### config.mk
export PLATFORM = asap7
export DESIGN_NAME = tpg_flat
export DESIGN_NICKNAME = d
export VERILOG_FILES = /design/src/rtl/tpg_if.sv /design/src/rtl/tpg.sv /design/src/flat_wrapper.sv
export SDC_FILE = /design/constraint.sdc
export NUM_CORES = 1
export LEC_CHECK = 0
export BUFFER_PORTS_ARGS = -buffer_cell BUFx4_ASAP7_75t_R
export CAP_MARGIN = 10
export CORE_UTILIZATION = 25
export CORNER = TC
export DETAILED_ROUTE_END_ITERATION = 10
export GPL_TIMING_DRIVEN = 0
export SYNTH_ARGS = -nofsm -noshare
export SYNTH_HDL_FRONTEND = slang
export SYNTH_SLANG_ARGS = --single-unit
### constraint.sdc
# times in ps, capacitances in fF
create_clock -name dpclk -period 1220 [get_ports dpclk]
set_clock_uncertainty 10 [all_clocks]
set_input_delay 61 -clock dpclk [delete_from_list [all_inputs] [get_ports dpclk]]
set_output_delay 61 -clock dpclk [all_outputs]
set_load 2 [all_outputs]
### src/rtl/tpg_if.sv
// Pixel-FIFO read port between the test-pattern source and the stuffer.
// The source drives the word, empty and start-of-frame flags; the stuffer drives the read strobe.
`ifndef ATTRMAX
`define ATTRMAX 31
`endif

interface tpg_if;
    logic [47:0] fifodo;
    logic        fifoempty;
    logic        fifosof;
    logic        fiforden;

    modport master (output fifodo, output fifoempty, output fifosof, input fiforden);
    modport slave  (input fifodo, input fifoempty, input fifosof, output fiforden);
endinterface

### src/rtl/tpg.sv
// Video test-pattern generator that looks like a first-word-fall-through pixel FIFO.
// Emits two 24-bit RGB pixels per word in raster order, sized by hact/vact from attr.
`ifndef ATTRMAX
`define ATTRMAX 31
`endif

module tpg (
    input  logic              dpclk,
    input  logic              reset,
    input  logic [`ATTRMAX:0] attr,
    input  logic              en,
    input  logic [1:0]        patsel,
    tpg_if.master             fifo,
    output logic [7:0]        frame
);

    logic [15:0] vact;
    logic [15:0] hact;
    logic [15:0] barW;
    logic [15:0] nextCnt;

    logic [15:0] x_q, x_d;
    logic [15:0] y_q, y_d;
    logic [15:0] barCnt_q, barCnt_d;
    logic [2:0]  barIdx_q, barIdx_d;
    logic [1:0]  pat_q, pat_d;
    logic [47:0] do_q, do_d;
    logic        empty_q, empty_d;
    logic        sof_q, sof_d;
    logic        last_q, last_d;
    logic [7:0]  frame_q, frame_d;

    logic [1:0]  patCur;
    logic        geomOk;
    logic        atOrigin;
    logic        eol;
    logic        eof;
    logic        consume;
    logic        load;

    assign vact = attr[15:0];
    assign hact = attr[31:16];
    assign barW = {hact[15:4], 1'b0};

    assign geomOk   = (hact >= 16'd2) && (vact != 16'd0);
    assign atOrigin = (x_q == 16'd0) && (y_q == 16'd0);
    assign eol      = ({1'b0, x_q} + 17'd2) >= {1'b0, hact};
    assign eof      = eol && (({1'b0, y_q} + 17'd1) >= {1'b0, vact});
    assign consume  = !empty_q && fifo.fiforden;
    assign load     = geomOk && en && (empty_q || fifo.fiforden);
    assign patCur   = atOrigin ? patsel : pat_q;
    assign nextCnt  = barCnt_q + 16'd2;
    assign frame_d  = frame_q + {7'd0, consume && last_q};

    function automatic logic [23:0] pixel(input logic [1:0] pat, input logic [7:0] px,
                                          input logic [7:0] py, input logic [7:0] f,
                                          input logic [2:0] bar);
        logic [23:0] c;
        c = 24'h000000;
        case (pat)
            2'd0: begin
                case (bar)
                    3'd0:    c = 24'hFFFFFF;
                    3'd1:    c = 24'hFFFF00;
                    3'd2:    c = 24'h00FFFF;
                    3'd3:    c = 24'h00FF00;
                    3'd4:    c = 24'hFF00FF;
                    3'd5:    c = 24'hFF0000;
                    3'd6:    c = 24'h0000FF;
                    default: c = 24'h000000;
                endcase
            end
            2'd1:    c = {px, px, px};
            2'd2:    c = (px[3] ^ py[3] ^ f[0]) ? 24'hFFFFFF : 24'h000000;
            default: c = {px + f, py + f, px ^ py};
        endcase
        return c;
    endfunction

    // The frame number seen by a new word already includes a completion happening this cycle.
    always_comb begin
        x_d      = x_q;
        y_d      = y_q;
        barCnt_d = barCnt_q;
        barIdx_d = barIdx_q;
        pat_d    = pat_q;
        do_d     = do_q;
        empty_d  = empty_q;
        sof_d    = sof_q;
        last_d   = last_q;
        if (load) begin
            do_d    = {pixel(patCur, x_q[7:0] + 8'd1, y_q[7:0], frame_d, barIdx_q),
                       pixel(patCur, x_q[7:0], y_q[7:0], frame_d, barIdx_q)};
            empty_d = 1'b0;
            sof_d   = atOrigin;
            last_d  = eof;
            pat_d   = patCur;
            if (eol) begin
                x_d      = 16'd0;
                y_d      = eof ? 16'd0 : y_q + 16'd1;
                barCnt_d = 16'd0;
                barIdx_d = 3'd0;
            end else begin
                x_d = x_q + 16'd2;
                if (nextCnt >= barW) begin
                    barCnt_d = 16'd0;
                    barIdx_d = (barIdx_q == 3'd7) ? 3'd7 : barIdx_q + 3'd1;
                end else begin
                    barCnt_d = nextCnt;
                end
            end
        end else if (consume) begin
            empty_d = 1'b1;
        end
    end

    always_ff @(posedge dpclk) begin
        if (reset) begin
            x_q      <= 16'd0;
            y_q      <= 16'd0;
            barCnt_q <= 16'd0;
            barIdx_q <= 3'd0;
            pat_q    <= patsel;
            do_q     <= 48'd0;
            empty_q  <= 1'b1;
            sof_q    <= 1'b0;
            last_q   <= 1'b0;
            frame_q  <= 8'd0;
        end else begin
            x_q      <= x_d;
            y_q      <= y_d;
            barCnt_q <= barCnt_d;
            barIdx_q <= barIdx_d;
            pat_q    <= pat_d;
            do_q     <= do_d;
            empty_q  <= empty_d;
            sof_q    <= sof_d;
            last_q   <= last_d;
            frame_q  <= frame_d;
        end
    end

    assign fifo.fifodo    = do_q;
    assign fifo.fifoempty = empty_q;
    assign fifo.fifosof   = sof_q;
    assign frame          = frame_q;

endmodule

### src/flat_wrapper.sv
// flat-port wrapper written by rule: the top's interface ports become plain ports
module tpg_flat 
  (dpclk, reset, attr, en, patsel, frame, fifo_fifodo, fifo_fifoempty, fifo_fifosof, fifo_fiforden);
  tpg_if fifo_i ();
  input  logic dpclk;
  input  logic reset;
  input  logic [`ATTRMAX:0] attr;
  input  logic en;
  input  logic [1:0] patsel;
  output logic [7:0] frame;
  output wire logic [$bits(fifo_i.fifodo)-1:0] fifo_fifodo;
  output wire logic [$bits(fifo_i.fifoempty)-1:0] fifo_fifoempty;
  output wire logic [$bits(fifo_i.fifosof)-1:0] fifo_fifosof;
  input wire logic [$bits(fifo_i.fiforden)-1:0] fifo_fiforden;
  assign fifo_fifodo = fifo_i.fifodo;
  assign fifo_fifoempty = fifo_i.fifoempty;
  assign fifo_fifosof = fifo_i.fifosof;
  assign fifo_i.fiforden = fifo_fiforden;
  tpg u_core (.dpclk(dpclk), .reset(reset), .attr(attr), .en(en), .patsel(patsel), .fifo(fifo_i), .frame(frame));
endmodule
Yosys cells after proc, flatten, opt, wreduce, memory -nomap -nowiden
Cells that the tools add are included.
{"block": "totals", "ff_bits": 112, "latchBits": 0, "ram_bits": 0, "romBits": 0, "input_bits": 38, "output_inout_bits": 58, "elab_cells": 76, "n_memories": 0}
{"block": "classes", "n_addsub": 11, "n_mul": 0, "n_div": 0, "order_cmp": 4, "eq_ne": 9, "n_shift": 0, "n_mux": 17, "bitwise_logic": 6, "n_reduce_logical": 19}
{"operator": "case mux 24 bit (7 select lines)", "n": 1}
{"operator": "case mux 24 bit (3 select lines)", "n": 2}
{"operator": "2-to-1 mux 16 bit", "n": 4}
{"operator": "2-to-1 mux 24 bit", "n": 2}
{"operator": ">= comparator 17 x 16 -> 1 bit", "n": 2}
{"operator": "adder 16 x 2 -> 16 bit (second input constant)", "n": 2}
{"operator": "zero test 16 bit", "n": 2}
{"operator": "adder 8 bit", "n": 3}
{"operator": "adder 16 x 1 -> 17 bit (second input constant)", "n": 1}
{"operator": "adder 16 x 2 -> 17 bit (second input constant)", "n": 1}
{"operator": "adder 16 x 1 -> 16 bit (second input constant)", "n": 1}
{"operator": ">= comparator 16 x 13 -> 1 bit", "n": 1}
{"operator": ">= comparator 16 x 2 -> 1 bit (second input constant)", "n": 1}
{"operator": "nonzero test 16 bit", "n": 1}
{"operator": "bitwise XOR 8 bit", "n": 2}
{"operator": "equality test 3 bit (second input constant)", "n": 4}
{"operator": "2-to-1 mux 3 bit", "n": 3}
{"operator": "adder 8 x 1 -> 8 bit", "n": 1}
{"operator": "adder 8 x 1 -> 8 bit (second input constant)", "n": 1}
{"operator": "logical AND 1 bit", "n": 7}
{"operator": "equality test 3 x 2 -> 1 bit (second input constant)", "n": 2}
{"operator": "2-to-1 mux 2 bit", "n": 3}
{"operator": "nonzero test 2 bit", "n": 3}
{"operator": "AND reduction 2 bit", "n": 2}
{"operator": "10 further kinds", "n": 14}

Logic depth before layout (Yosys ltp)
Gate-level depths: netlist of run 1.
{"block": "depth", "depth_word": 7, "mapped_depth": 15, "mapped_depth_nobuf": 15}

Least setup slack after synthesis of run 1
Ideal clock, no wire load.
{"block": "synth_path", "kind": "reg-to-reg", "start": "reg u_core.empty_q (netlist: u_core.fifo.fifoempty)", "end": "reg u_core.do_q[46] (netlist: u_core.fifo.fifodo[46])", "setup_time_ps": 20.0, "arrival_ps": 470.2, "t_required_ps": 1190.0, "setup_slack_ps": 719.8, "path_stages_with_launch": 16, "n_path_buf": 0, "period_less_slack_ps": 500.2, "path_cell_list": "DFFHQNx1 INVx1 OR3x1 OR2x2 XNOR2x2 INVx1 FAx1 INVx1 FAx1 FAx1 INVx1 MAJx2 MAJx2 XNOR2x2 OA211x2 OA31x2"}
{"block": "synth_between", "elab_cells_between_ends": 10, "cone_classes": "2 x add/sub; 2 x mux; 1 x bitwise; 5 x reduce/logical"}
{"element": "start, declared", "line_no": "tpg.sv:28", "source": "logic empty_q, empty_d;"}
{"element": "start signal, assigned", "line_no": "tpg.sv:136", "source": "empty_q <= empty_d;"}
{"element": "zero test 1 bit", "line_no": "tpg.sv:49", "source": "assign consume = !empty_q && fifo.fiforden;"}
{"element": "logical AND 1 bit", "line_no": "tpg.sv:49"}
{"element": "logical AND 1 bit", "line_no": "tpg.sv:53", "source": "assign frame_d = frame_q + {7'd0, consume && last_q};"}
{"element": "adder 8 x 1 -> 8 bit", "line_no": "tpg.sv:53"}
{"element": "named net u_core.frame_d[1]", "line_no": "tpg.sv:31", "source": "logic [7:0] frame_q, frame_d;"}
{"element": "adder 8 bit", "line_no": "tpg.sv:75", "source": "default: c = {px + f, py + f, px ^ py};"}
{"element": "case mux 24 bit (3 select lines)", "line_no": "tpg.sv:60", "source": "case (pat)"}
{"element": "end signal, assigned", "line_no": "tpg.sv:135", "source": "do_q <= do_d;"}
{"element": "end, declared", "line_no": "tpg.sv:27", "source": "logic [47:0] do_q, do_d;"}
The timed path passes the listed nets, and every way through them passes these cells.
A chain may end at the register's enable or synchronous reset.

Final worst setup path of run 1
Ends and elaborated chain as after synthesis.

==> results_dict.tcl, run 1 <==
set metrics [dict create \
    p_int_uw 195 \
    rrSetupSlack_ps 693 \
    postLayoutCoreUtil_pct 28.8 \
    rsz0062_at_grt "false" \
    crit_arrival_ps 574 \
    final_common_cell "INVx1" \
    pre_cts_ws_ps 671 \
    numCtsBuffers 9 \
    hold_path_class "primary input to flip-flop" \
    crit_type "flip-flop to flip-flop" \
    rows 81 \
    vias 9825 \
    initial_core_util_pct 25.2 \
    cts_hold_buf 0 \
    place.gp.congestion 0.597 \
    drtIter0Drc 241 \
    rr_worst_depth 15 \
    setup_ws_ps 693 \
    area_growth_pct 14.1 \
    hold_path_depth 2 \
    synth_area_um2 121 \
    clkTransAtPathRegs_ps 24 \
    async_reset_ff_share_pct 0 \
    seq_area_frac_synth_pct 25.7 \
    diodes 0 \
    drtPass1Iterations 4 \
    viasPerCell 7.77 \
    postCtsResizedCells 0 \
    ys_ff_latch 107 \
    avgRoutedWirePerCell_um 2.57 \
    die_w_um 24.0 \
    drc 0 \
    p_seq_share_pct 40.8 \
    drive_above_1_share_pct 37.2 \
    comb_power_share_pct 34.0 \
    hold_violations 0 \
    dieHeight_um 24.0 \
    max-cap-violations 0 \
    critPathLaunchType "flip-flop" \
    clk_latency_ps 62 \
    path_max_fanout 3 \
    grt_max_degree 23 \
    syn_avg_cell_area_um2 0.121 \
    grt_pass1_vias 8762 \
    fillCellCount 2190 \
    finalNetCount 1146 \
    fin_hold_ws_ps 21.1 \
    switching_share_pct 36.2 \
    clk_path_buf_depth 2 \
    grt_overflow 0 \
    slew_headroom_pct 63.2 \
    postCtsSetupBuffers 0 \
    layout_common_cells "INVx1 (132), DFFHQNx1 (107), BUFx4 (89), AO21x1 (76), BUFx2 (67)" \
    htree_levels 3 \
    yosys.cell_types.count 48 \
    switching_power_uw 111 \
    detail-route-antenna-nets 0 \
    grt_pass1_wl_mm 4.87 \
    crit_path_end_kind "flip-flop" \
    final.setup.tns_ps 0 \
    crit_required_ps 1267 \
    setup_viol 0 \
    worst_slew_pin_slew_ps 118 \
    die-area_um2 577 \
    pwr-share-clk_pct 25.2 \
    num_io_pins 96 \
    cts_tree "done" \
    synthCells 998 \
    cts.sinks 107 \
    place_hpwl_mm 2.55 \
    power_leakage_uw 0.133 \
    port_buffers 89 \
    finalWirelength_mm 3.25 \
    min_period_ps 527 \
    syn-num-nets 1046 \
    ctsRootBufferMaster "BUFx8" \
    slew_violations 0 \
    core-area_um2 481 \
    p_per_area_nw_per_um2 2210 \
    p_total_uw 306 \
    synth_ff_type "DFFHQNx1" \
    yosys_warnings 1 \
    peakVddDrop_v 0.00166 \
    period_share_pct 43.2 \
    run_status "finished clean" \
    timing.fmax_ghz 1.90 \
    grt_util_all_layers_pct 6.65 \
]
==> synthesized netlist by cell type, types with 9 or more instances <==
cell | number | area [µm²]
OA21x2 | 38 | 3.88
AOI211x1 | 14 | 2.45
AO221x1 | 24 | 3.50
AO22x1 | 9 | 1.18
DFFHQNx1 | 107 | 31.2
OR5x1 | 14 | 1.63
OAI21x1 | 47 | 5.48
XNOR2x2 | 47 | 7.54
AO21x1 | 76 | 6.65
AND2x2 | 36 | 3.15
XOR2x2 | 10 | 1.60
BUFx2 | 67 | 4.88
NAND2x1 | 28 | 2.45
FAx1 | 10 | 2.04
OR4x1 | 23 | 2.35
AOI21x1 | 20 | 2.33
AND3x1 | 31 | 2.71
INVx1 | 132 | 5.77
AND4x1 | 23 | 2.35
MAJx2 | 17 | 2.23
AO32x1 | 15 | 1.75
OR3x1 | 51 | 4.46
NOR2x1 | 35 | 3.06
OA211x2 | 28 | 3.27
NOR3x1 | 12 | 1.92
OR2x2 | 24 | 2.10
AND5x1 | 9 | 1.05
==> per-layer routing <==
| metal | vias up | GRT usage (%) | wire (µm) | share of wire [%] |
|---|---|---|---|---|
| M1 | 3719 | - | - | - |
| M2 | 5457 | 15.9 | 1340 | 41 |
| M3 | 560 | 12.7 | 1500 | 46 |
| M4 | 85 | 2.04 | 295 | 9.1 |
| M5 | 2 | 1.68 | 108 | 3.3 |
| M6 | 2 | 0 | 0 | 0 |
| M7 | - | 0.116 | 6 | 0.18 |
==> state kept, by name, indices dropped and copies added, names as in the netlist <==
signal                 flops
u_core.barCnt_q           12
u_core.barIdx_q            3
u_core.fifo.fifodo        48
u_core.fifo.fifoempty      1
u_core.fifo.fifosof        1
u_core.frame               8
u_core.last_q              1
u_core.pat_q               2
u_core.x_q                15
u_core.y_q                16
==> power groups by stage <==
| stage | clock, µW | sequential, µW | combinational [µW] |
|---|---|---|---|
| floorplan | 0 | 128 | 74.7 |
| global placement | 0 | 129 | 103 |
| detailed placement | 0 | 129 | 104 |
| CTS | 78.3 | 125 | 104 |
| global route | 81.1 | 125 | 109 |
| finish | 77.2 | 125 | 104 |
==> metrics by stage <==
step / std cells / instance area (µm²)
final: 1265 / 138
after global routing: 1265 / 138
after CTS: 1265 / 138
after detailed placement: 1249 / 135
after global placement: 1249 / 135
after floorplan: 998 / 121
==> final timing paths <==
check / from / end
max: u_core.fifo.fifoempty / u_core.fifo.fifodo[46]
min: patsel[1] / u_core.pat_q[1]
max reg2reg: u_core.fifo.fifoempty / u_core.fifo.fifodo[46]
min reg2reg: u_core.fifo.fifodo[12] / u_core.fifo.fifodo[12]
==> worst max-delay path: stages (launching register included) <==
cell and delay, ps:
DFFHQNx1 63, INVx1 18, OR3x1 34, OR2x2 28, XNOR2x2 38, INVx1 26
FAx1 30, INVx1 21, FAx1 45, FAx1 41, INVx1 20, MAJx2 29
MAJx2 24, XNOR2x2 37, OA211x2 33, OA31x2 24
==> cells by family after synthesis <==
family,count (synthesis),synth area share [%]
xor gates and xnor gates,58,7.69
and+or+nand+nor,295,23.6
adders and majority gates,27,3.52
other,1,0.0361
DFF,107,25.7
AOI/OAI and AO/OA,301,29.7
buffers and inverters,209,9.78
==> layout make-up <==
cell class              instances  area [µm²]  area share (%)
repair buffers                 89        9.08            6.56
plain buffers                  77        6.08            4.39
clock buffers                   9        1.57            1.14
well taps                     162        4.72            3.41
inverters                     132        5.77            4.17
tie cells                       1      0.0437          0.0316
clock inverters                 7        1.76            1.28
flip-flops and latches        107        31.2            22.6
multi-input cells             681        78.1            56.5
(Power assumes the default switching activity.)
==> run 2, diff against run 1 <==
--- a/config.mk
+++ b/config.mk
@@ -5,6 +5,7 @@
 export SDC_FILE = /design/constraint.sdc
 export NUM_CORES = 1
 export LEC_CHECK = 0
+export ABC_AREA = 1
 export BUFFER_PORTS_ARGS = -buffer_cell BUFx4_ASAP7_75t_R
 export CAP_MARGIN = 10
 export CORE_UTILIZATION = 25
==> constraint.sdc (replaced) <==
# times in ps, capacitances in fF
create_clock -name dpclk -period 430 [get_ports dpclk]
set_clock_uncertainty 10 [all_clocks]
set_input_delay 21.5 -clock dpclk [delete_from_list [all_inputs] [get_ports dpclk]]
set_output_delay 21.5 -clock dpclk [all_outputs]
set_load 2 [all_outputs]
==> results_dict.tcl, run 2 <==
set metrics [dict create \
    syn_avg_cell_area_um2 0.117 \
    drtIter0Drc 108 \
    setup_viol 0 \
    ys_ff_latch 107 \
    yosys_warnings 1 \
    synth_ff_type "DFFHQNx1" \
    wl_m2_mm 1.29 \
    switching_power_uw 236 \
    clk_latency_ps 61 \
    hold_violations 0 \
    peakVddDrop_v 0.00294 \
    comb_power_share_pct 24.3 \
    seq_area_um2 31.3 \
    synth_commonest_cells "INVx1 (176), NAND2x1 (124), NOR2x1 (109)" \
    htree_levels 3 \
    synth_area_um2 120 \
    crit_type "flip-flop to flip-flop" \
    layout_common_cells "INVx1 (171), NAND2x1 (119), NOR2x1 (102), DFFHQNx1 (99), BUFx4 (95)" \
    numCtsBuffers 9 \
    worst_slew_pin_slew_ps 88.4 \
    avgRoutedWirePerCell_um 2.17 \
    vias 9092 \
    die_w_um 23.9 \
    yosys.area.top_type "DFFHQNx1" \
    drive_above_1_share_pct 31.0 \
    grt_pass1_vias 8089 \
    async_reset_ff_share_pct 0 \
    diodes 0 \
    multi_input_area_um2 78.9 \
    largest_register_ffs 48 \
    yosys.cell_types.count 40 \
    finalWirelength_mm 2.97 \
    critPathLaunchType "flip-flop" \
    synth.top_cell.area_share_pct 26.0 \
    ctsRootBufferMaster "BUFx8" \
    max-cap-violations 0 \
    period_share_pct 97.9 \
    final.setup.tns_ps 0 \
    switching_share_pct 32.1 \
    postLayoutCoreUtil_pct 31.0 \
    synthCells 1028 \
    run_status "finished clean" \
    rsz0062_at_grt "true" \
    die-area_um2 571 \
    dieHeight_um 23.9 \
    grt_overflow 0 \
    seq_area_frac_synth_pct 26.0 \
    grt_util_all_layers_pct 6.33 \
    drtPass1Iterations 4 \
    fillCellCount 2134 \
    port_buffers 95 \
    grt_max_degree 21 \
    route.m4.wl_um 263 \
    final_area_um2 146 \
    rows 80 \
    viasPerCell 6.63 \
    path_max_fanout 5 \
    cts.sinks 107 \
    crit_required_ps 475 \
    hold_path_class "primary input to flip-flop" \
    p_total_uw 736 \
    syn-num-nets 1076 \
    clk_path_buf_depth 2 \
    timing.fmax_ghz 2.38 \
    crit_arrival_ps 465 \
    cts_tree "done" \
    top_layer "M5" \
    detail-route-antenna-nets 0 \
    p_int_uw 500 \
    power_leakage_uw 0.147 \
    num_io_pins 96 \
    cpMaxStageDelayCell "DFFHQNx1" \
    place.gp.congestion 0.573 \
    slew_violations 0 \
    area_growth_pct 22.1 \
    p_per_area_nw_per_um2 5020 \
    drc 0 \
    initial_core_util_pct 25.4 \
    slew_headroom_pct 72.4 \
    core-area_um2 472 \
    grt_pass1_wl_mm 4.47 \
    min_period_ps 421 \
    cp_cell_sequence "NOR2x1, NAND2x1, NOR2x1, NAND2x2, NOR2x2, AOI21x1, OAI21x1, NAND2x1, NOR2x1, NAND3x1, NAND2x2, NAND2x2, INVx5, BUFx12f, OAI21x1, NOR2x2" \
    place_hpwl_mm 2.40 \
    clkTransAtPathRegs_ps 22 \
    m3_wirelength_mm 1.37 \
    synth_most_common_cell "INVx1" \
    finalNetCount 1254 \
    crit_path_end_kind "flip-flop" \
    pwr-share-clk_pct 31.5 \
    synth.area.top_cells "DFFHQNx1 (26%), NAND2x1 (9.0%), AOI21x1 (8.3%), NOR2x1 (8.0%), OAI21x1 (7.8%)" \
    p_seq_share_pct 44.1 \
    final_common_cell "INVx1" \
    dpl-instance-area_um2 134 \
    slowest_delay_ps 69 \
]
[run 2: logic make-up after synthesis]
| group | after synthesis | share of synthesized area (%) |
|---|---|---|
| flip-flops | 107 | 26.0 |
| adder cells (fa/ha/maj) | 17 | 2.47 |
| AND/OR/NAND/NOR | 379 | 30.5 |
| XOR/XNOR | 48 | 6.43 |
| buffers and inverters | 210 | 8.95 |
| other | 1 | 0.0365 |
| AO/OA/AOI/OAI | 266 | 25.6 |
[run 2: cell type report]
type                            count  area share (%)
Clock buffer                       11            1.45
Tap cell                          160            3.19
Multi-Input combinational cell    710            53.9
Inverter                          179            5.47
Sequential cell                   107            21.4
Buffer                             30            2.04
Clock inverter                      5            1.15
Timing Repair Buffer              168            11.4
Tie cell                            1          0.0299
[run 2: what timing repair did]
item,in CTS,in global routing
cloned,1,2
setup endpoints to repair,72,60
endpoints found under the hold margin,3,0
pin swaps,13,40
resized for setup,23,23
setup buffers,28,39
hold buffers,3,0
[run 2: power groups by stage]
stage,Sequential (µW),Combinational (µW),Clock (µW)
after detailed placement,339,170,0
after CTS,325,178,237
after floorplan,336,117,0
final,325,179,232
after global routing,326,188,246
after global placement,338,169,0
[run 2: per-layer routing]
metal | up-vias | GRT usage, %
M7 | - | 0
M6 | 0 | 0
M5 | 0 | 1.13
M4 | 44 | 1.87
M3 | 432 | 12.0
M2 | 4979 | 15.8
M1 | 3637 | -
[run 2: worst max-delay path, delay by kind of cell (launching register included)]
| kind | cells | cell delay (ps) |
|---|---|---|
| simple gates | 11 | 238 |
| flops | 1 | 69 |
| compound gates | 3 | 55 |
| buf+inv | 2 | 37 |
[run 2: worst paths after layout]
check / depth (start not counted) / slack [ps] / startpoint / to
max: 16 / 9 / u_core.x_q[8] / u_core.y_q[10]
min: 5 / 8 / en / u_core.fifo.fifoempty
max reg2reg: 16 / 9 / u_core.x_q[8] / u_core.y_q[10]
min reg2reg: 1 / 42 / u_core.fifo.fifodo[12] / u_core.fifo.fifodo[12]
[run 2: stage by stage]
step           hold slack (ps)  instances  setup slack, ps
3_3_place_gp              42.6       1283            -70.0
2_1_floorplan             34.3       1028            -18.1
4_1_cts                   5.51       1331            0.519
6_report                  8.45       1371             9.20
3_5_place_dp              42.7       1283            -69.7
5_1_grt                   7.43       1371            -7.05
==> run 3, diff against run 2 <==
--- a/config.mk
+++ b/config.mk
@@ -5,7 +5,6 @@
 export SDC_FILE = /design/constraint.sdc
 export NUM_CORES = 1
 export LEC_CHECK = 0
-export ABC_AREA = 1
 export BUFFER_PORTS_ARGS = -buffer_cell BUFx4_ASAP7_75t_R
 export CAP_MARGIN = 10
 export CORE_UTILIZATION = 25
==> constraint.sdc (replaced) <==
# times in ps, capacitances in fF
create_clock -name dpclk -period 400 [get_ports dpclk]
set_clock_uncertainty 10 [all_clocks]
set_input_delay 20 -clock dpclk [delete_from_list [all_inputs] [get_ports dpclk]]
set_output_delay 20 -clock dpclk [all_outputs]
set_load 2 [all_outputs]
==> results_dict.tcl, run 3 (same netlist as run 1, synthesis figures left out) <==
set metrics [dict create \
    slowest_delay_ps 60 \
    dieHeight_um 24.0 \
    period_share_pct 120 \
    rows 81 \
    finalNetCount 1268 \
    htree_levels 3 \
    viasPerCell 7.61 \
    grt_max_degree 23 \
    slew_violations 0 \
    avgRoutedWirePerCell_um 2.53 \
    diodes 0 \
    grt_util_all_layers_pct 7.19 \
    area_growth_pct 27.0 \
    drtPass1Iterations 4 \
    worst_slew_pin_slew_ps 80.6 \
    final_common_cell "INVx1" \
    clk_latency_ps 62 \
    finalWirelength_mm 3.51 \
    num_io_pins 96 \
    die-area_um2 577 \
    grt_overflow 0 \
    initial_core_util_pct 25.2 \
    grt_pass1_wl_mm 5.29 \
    crit_path_end_kind "flip-flop" \
    p_per_area_nw_per_um2 6660 \
    setup_viol 94 \
    slew_headroom_pct 74.8 \
    cts.sinks 107 \
    cp_top_family "adder cells" \
    rsz0062_at_grt "true" \
    fin_hold_ws_ps 7.73 \
    cp_cell_sequence "INVx2, OR3x1, OR2x2, XNOR2x2, INVx3, FAx1, INVx1, FAx1, FAx1, INVx1, MAJx2, MAJx2, XNOR2x2, OA211x2, OA31x2" \
    clk_path_buf_depth 2 \
    hold_violations 0 \
    power_leakage_uw 0.164 \
    cts_tree "done" \
    clkTransAtPathRegs_ps 23 \
    crit_required_ps 445 \
    crit_arrival_ps 527 \
    drtIter0Drc 213 \
    port_buffers 89 \
    run_status "finished with violations" \
    peakVddDrop_v 0.00457 \
    critPathLaunchType "flip-flop" \
    detail-route-antenna-nets 0 \
    final.setup.tns_ps -3378 \
    largest_register_ffs 48 \
    die_w_um 24.0 \
    setup_ws_ps -81.4 \
    crit_top_cell "FAx1" \
    grt_pass1_vias 9372 \
    max-cap-violations 0 \
    timing.fmax_ghz 2.08 \
    violations "setup timing" \
    fillCellCount 2195 \
    ctsRootBufferMaster "BUFx8" \
    drive_above_1_share_pct 46.1 \
    place.gp.congestion 0.591 \
    crit_type "flip-flop to flip-flop" \
    hold_path_class "primary input to flip-flop" \
    vias 10600 \
    drc 0 \
    place_hpwl_mm 2.57 \
    path_buf_inv 4 \
    rrSetupSlack_ps -81 \
    path_max_fanout 3 \
    layout_common_cells "INVx1 (127), DFFHQNx1 (102), BUFx3 (97), BUFx4 (89), AO21x1 (67)" \
    core-area_um2 481 \
    numCtsBuffers 9 \
    min_period_ps 481 \
    cpMaxStageDelayCell "DFFHQNx1" \
]
run 3: changes by cell type in the layout (fill, tap and decap cells not counted), moves of 32 or more:
cell	delta
INVx1	-44
OR3x1	+39
OAI21x1	-33
XNOR2x2	+42
NOR2x1	-67
BUFx2	+32
NAND2x1	-96
BUFx3	+36
AOI21x1	-64
XOR2x2	-32
run 3: worst paths after layout:
| kind | start | end | depth (start not counted) |
|---|---|---|---|
| worst max-delay path | u_core.fifo.fifoempty | u_core.fifo.fifodo[46] | 15 |
| worst min-delay path | attr[1] | u_core.fifo.fifoempty | 4 |
| worst max register to register | u_core.fifo.fifoempty | u_core.fifo.fifodo[46] | 15 |
| worst min register to register | u_core.fifo.fifodo[10] | u_core.fifo.fifodo[10] | 1 |
run 3: layout make-up:
| type | instances | area (µm²) | area share, % |
|---|---|---|---|
| Clock inverter | 7 | 2.10 | 1.36 |
| Multi-Input combinational cell | 683 | 80.0 | 51.9 |
| Inverter | 132 | 5.86 | 3.81 |
| Clock buffer | 9 | 1.57 | 1.02 |
| Sequential cell | 107 | 31.3 | 20.3 |
| Tap cell | 162 | 4.72 | 3.07 |
| Timing Repair Buffer | 213 | 21.1 | 13.7 |
| Buffer | 73 | 7.30 | 4.75 |
| Tie cell | 1 | 0.0437 | 0.0284 |
run 3: worst register-to-register path: cells and delay by family, from the launching register on:
kind	cells	stage delay, ps
adders and majority gates	5	149
xor gates and xnor gates	2	76
buffers and inverters	4	65
and+or+nand+nor	2	60
DFF	1	60
AOI/OAI and AO/OA	2	57
run 3: per-stage QoR:
step | worst slack [ps] | instances | util, % | total power (µW) | area, µm²
global route | -90.3 | 1387 | 32.0 | 1050 | 154
finish | -81.4 | 1387 | 32.0 | 1030 | 154
detailed placement | -103 | 1249 | 28.3 | 711 | 136
floorplan | -72.2 | 998 | - | 620 | 122
CTS | -77.6 | 1361 | 31.4 | 996 | 151
global placement | -102 | 1249 | 28.3 | 710 | 136
run 3: what timing repair did:
action,CTS,global route
resized for setup,89,21
endpoints found under the setup margin,95,95
hold buffers,5,0
pin swaps,77,46
setup buffers,80,32
hold endpoints to repair,3,0
cloned,13,0
run 3: where the power goes:
part           total [µW]  internal (µW)  switching (µW)
logic                 413            210             203
clock network         234           94.2             140
registers             379            361            17.5
run 3: layer usage:
metal | wire, µm | track usage (%)
M3 | 1670 | 14.1
M6 | 0 | 0
M5 | 105 | 1.63
M4 | 320 | 1.48
M2 | 1420 | 17.7
M7 | 0 | 0
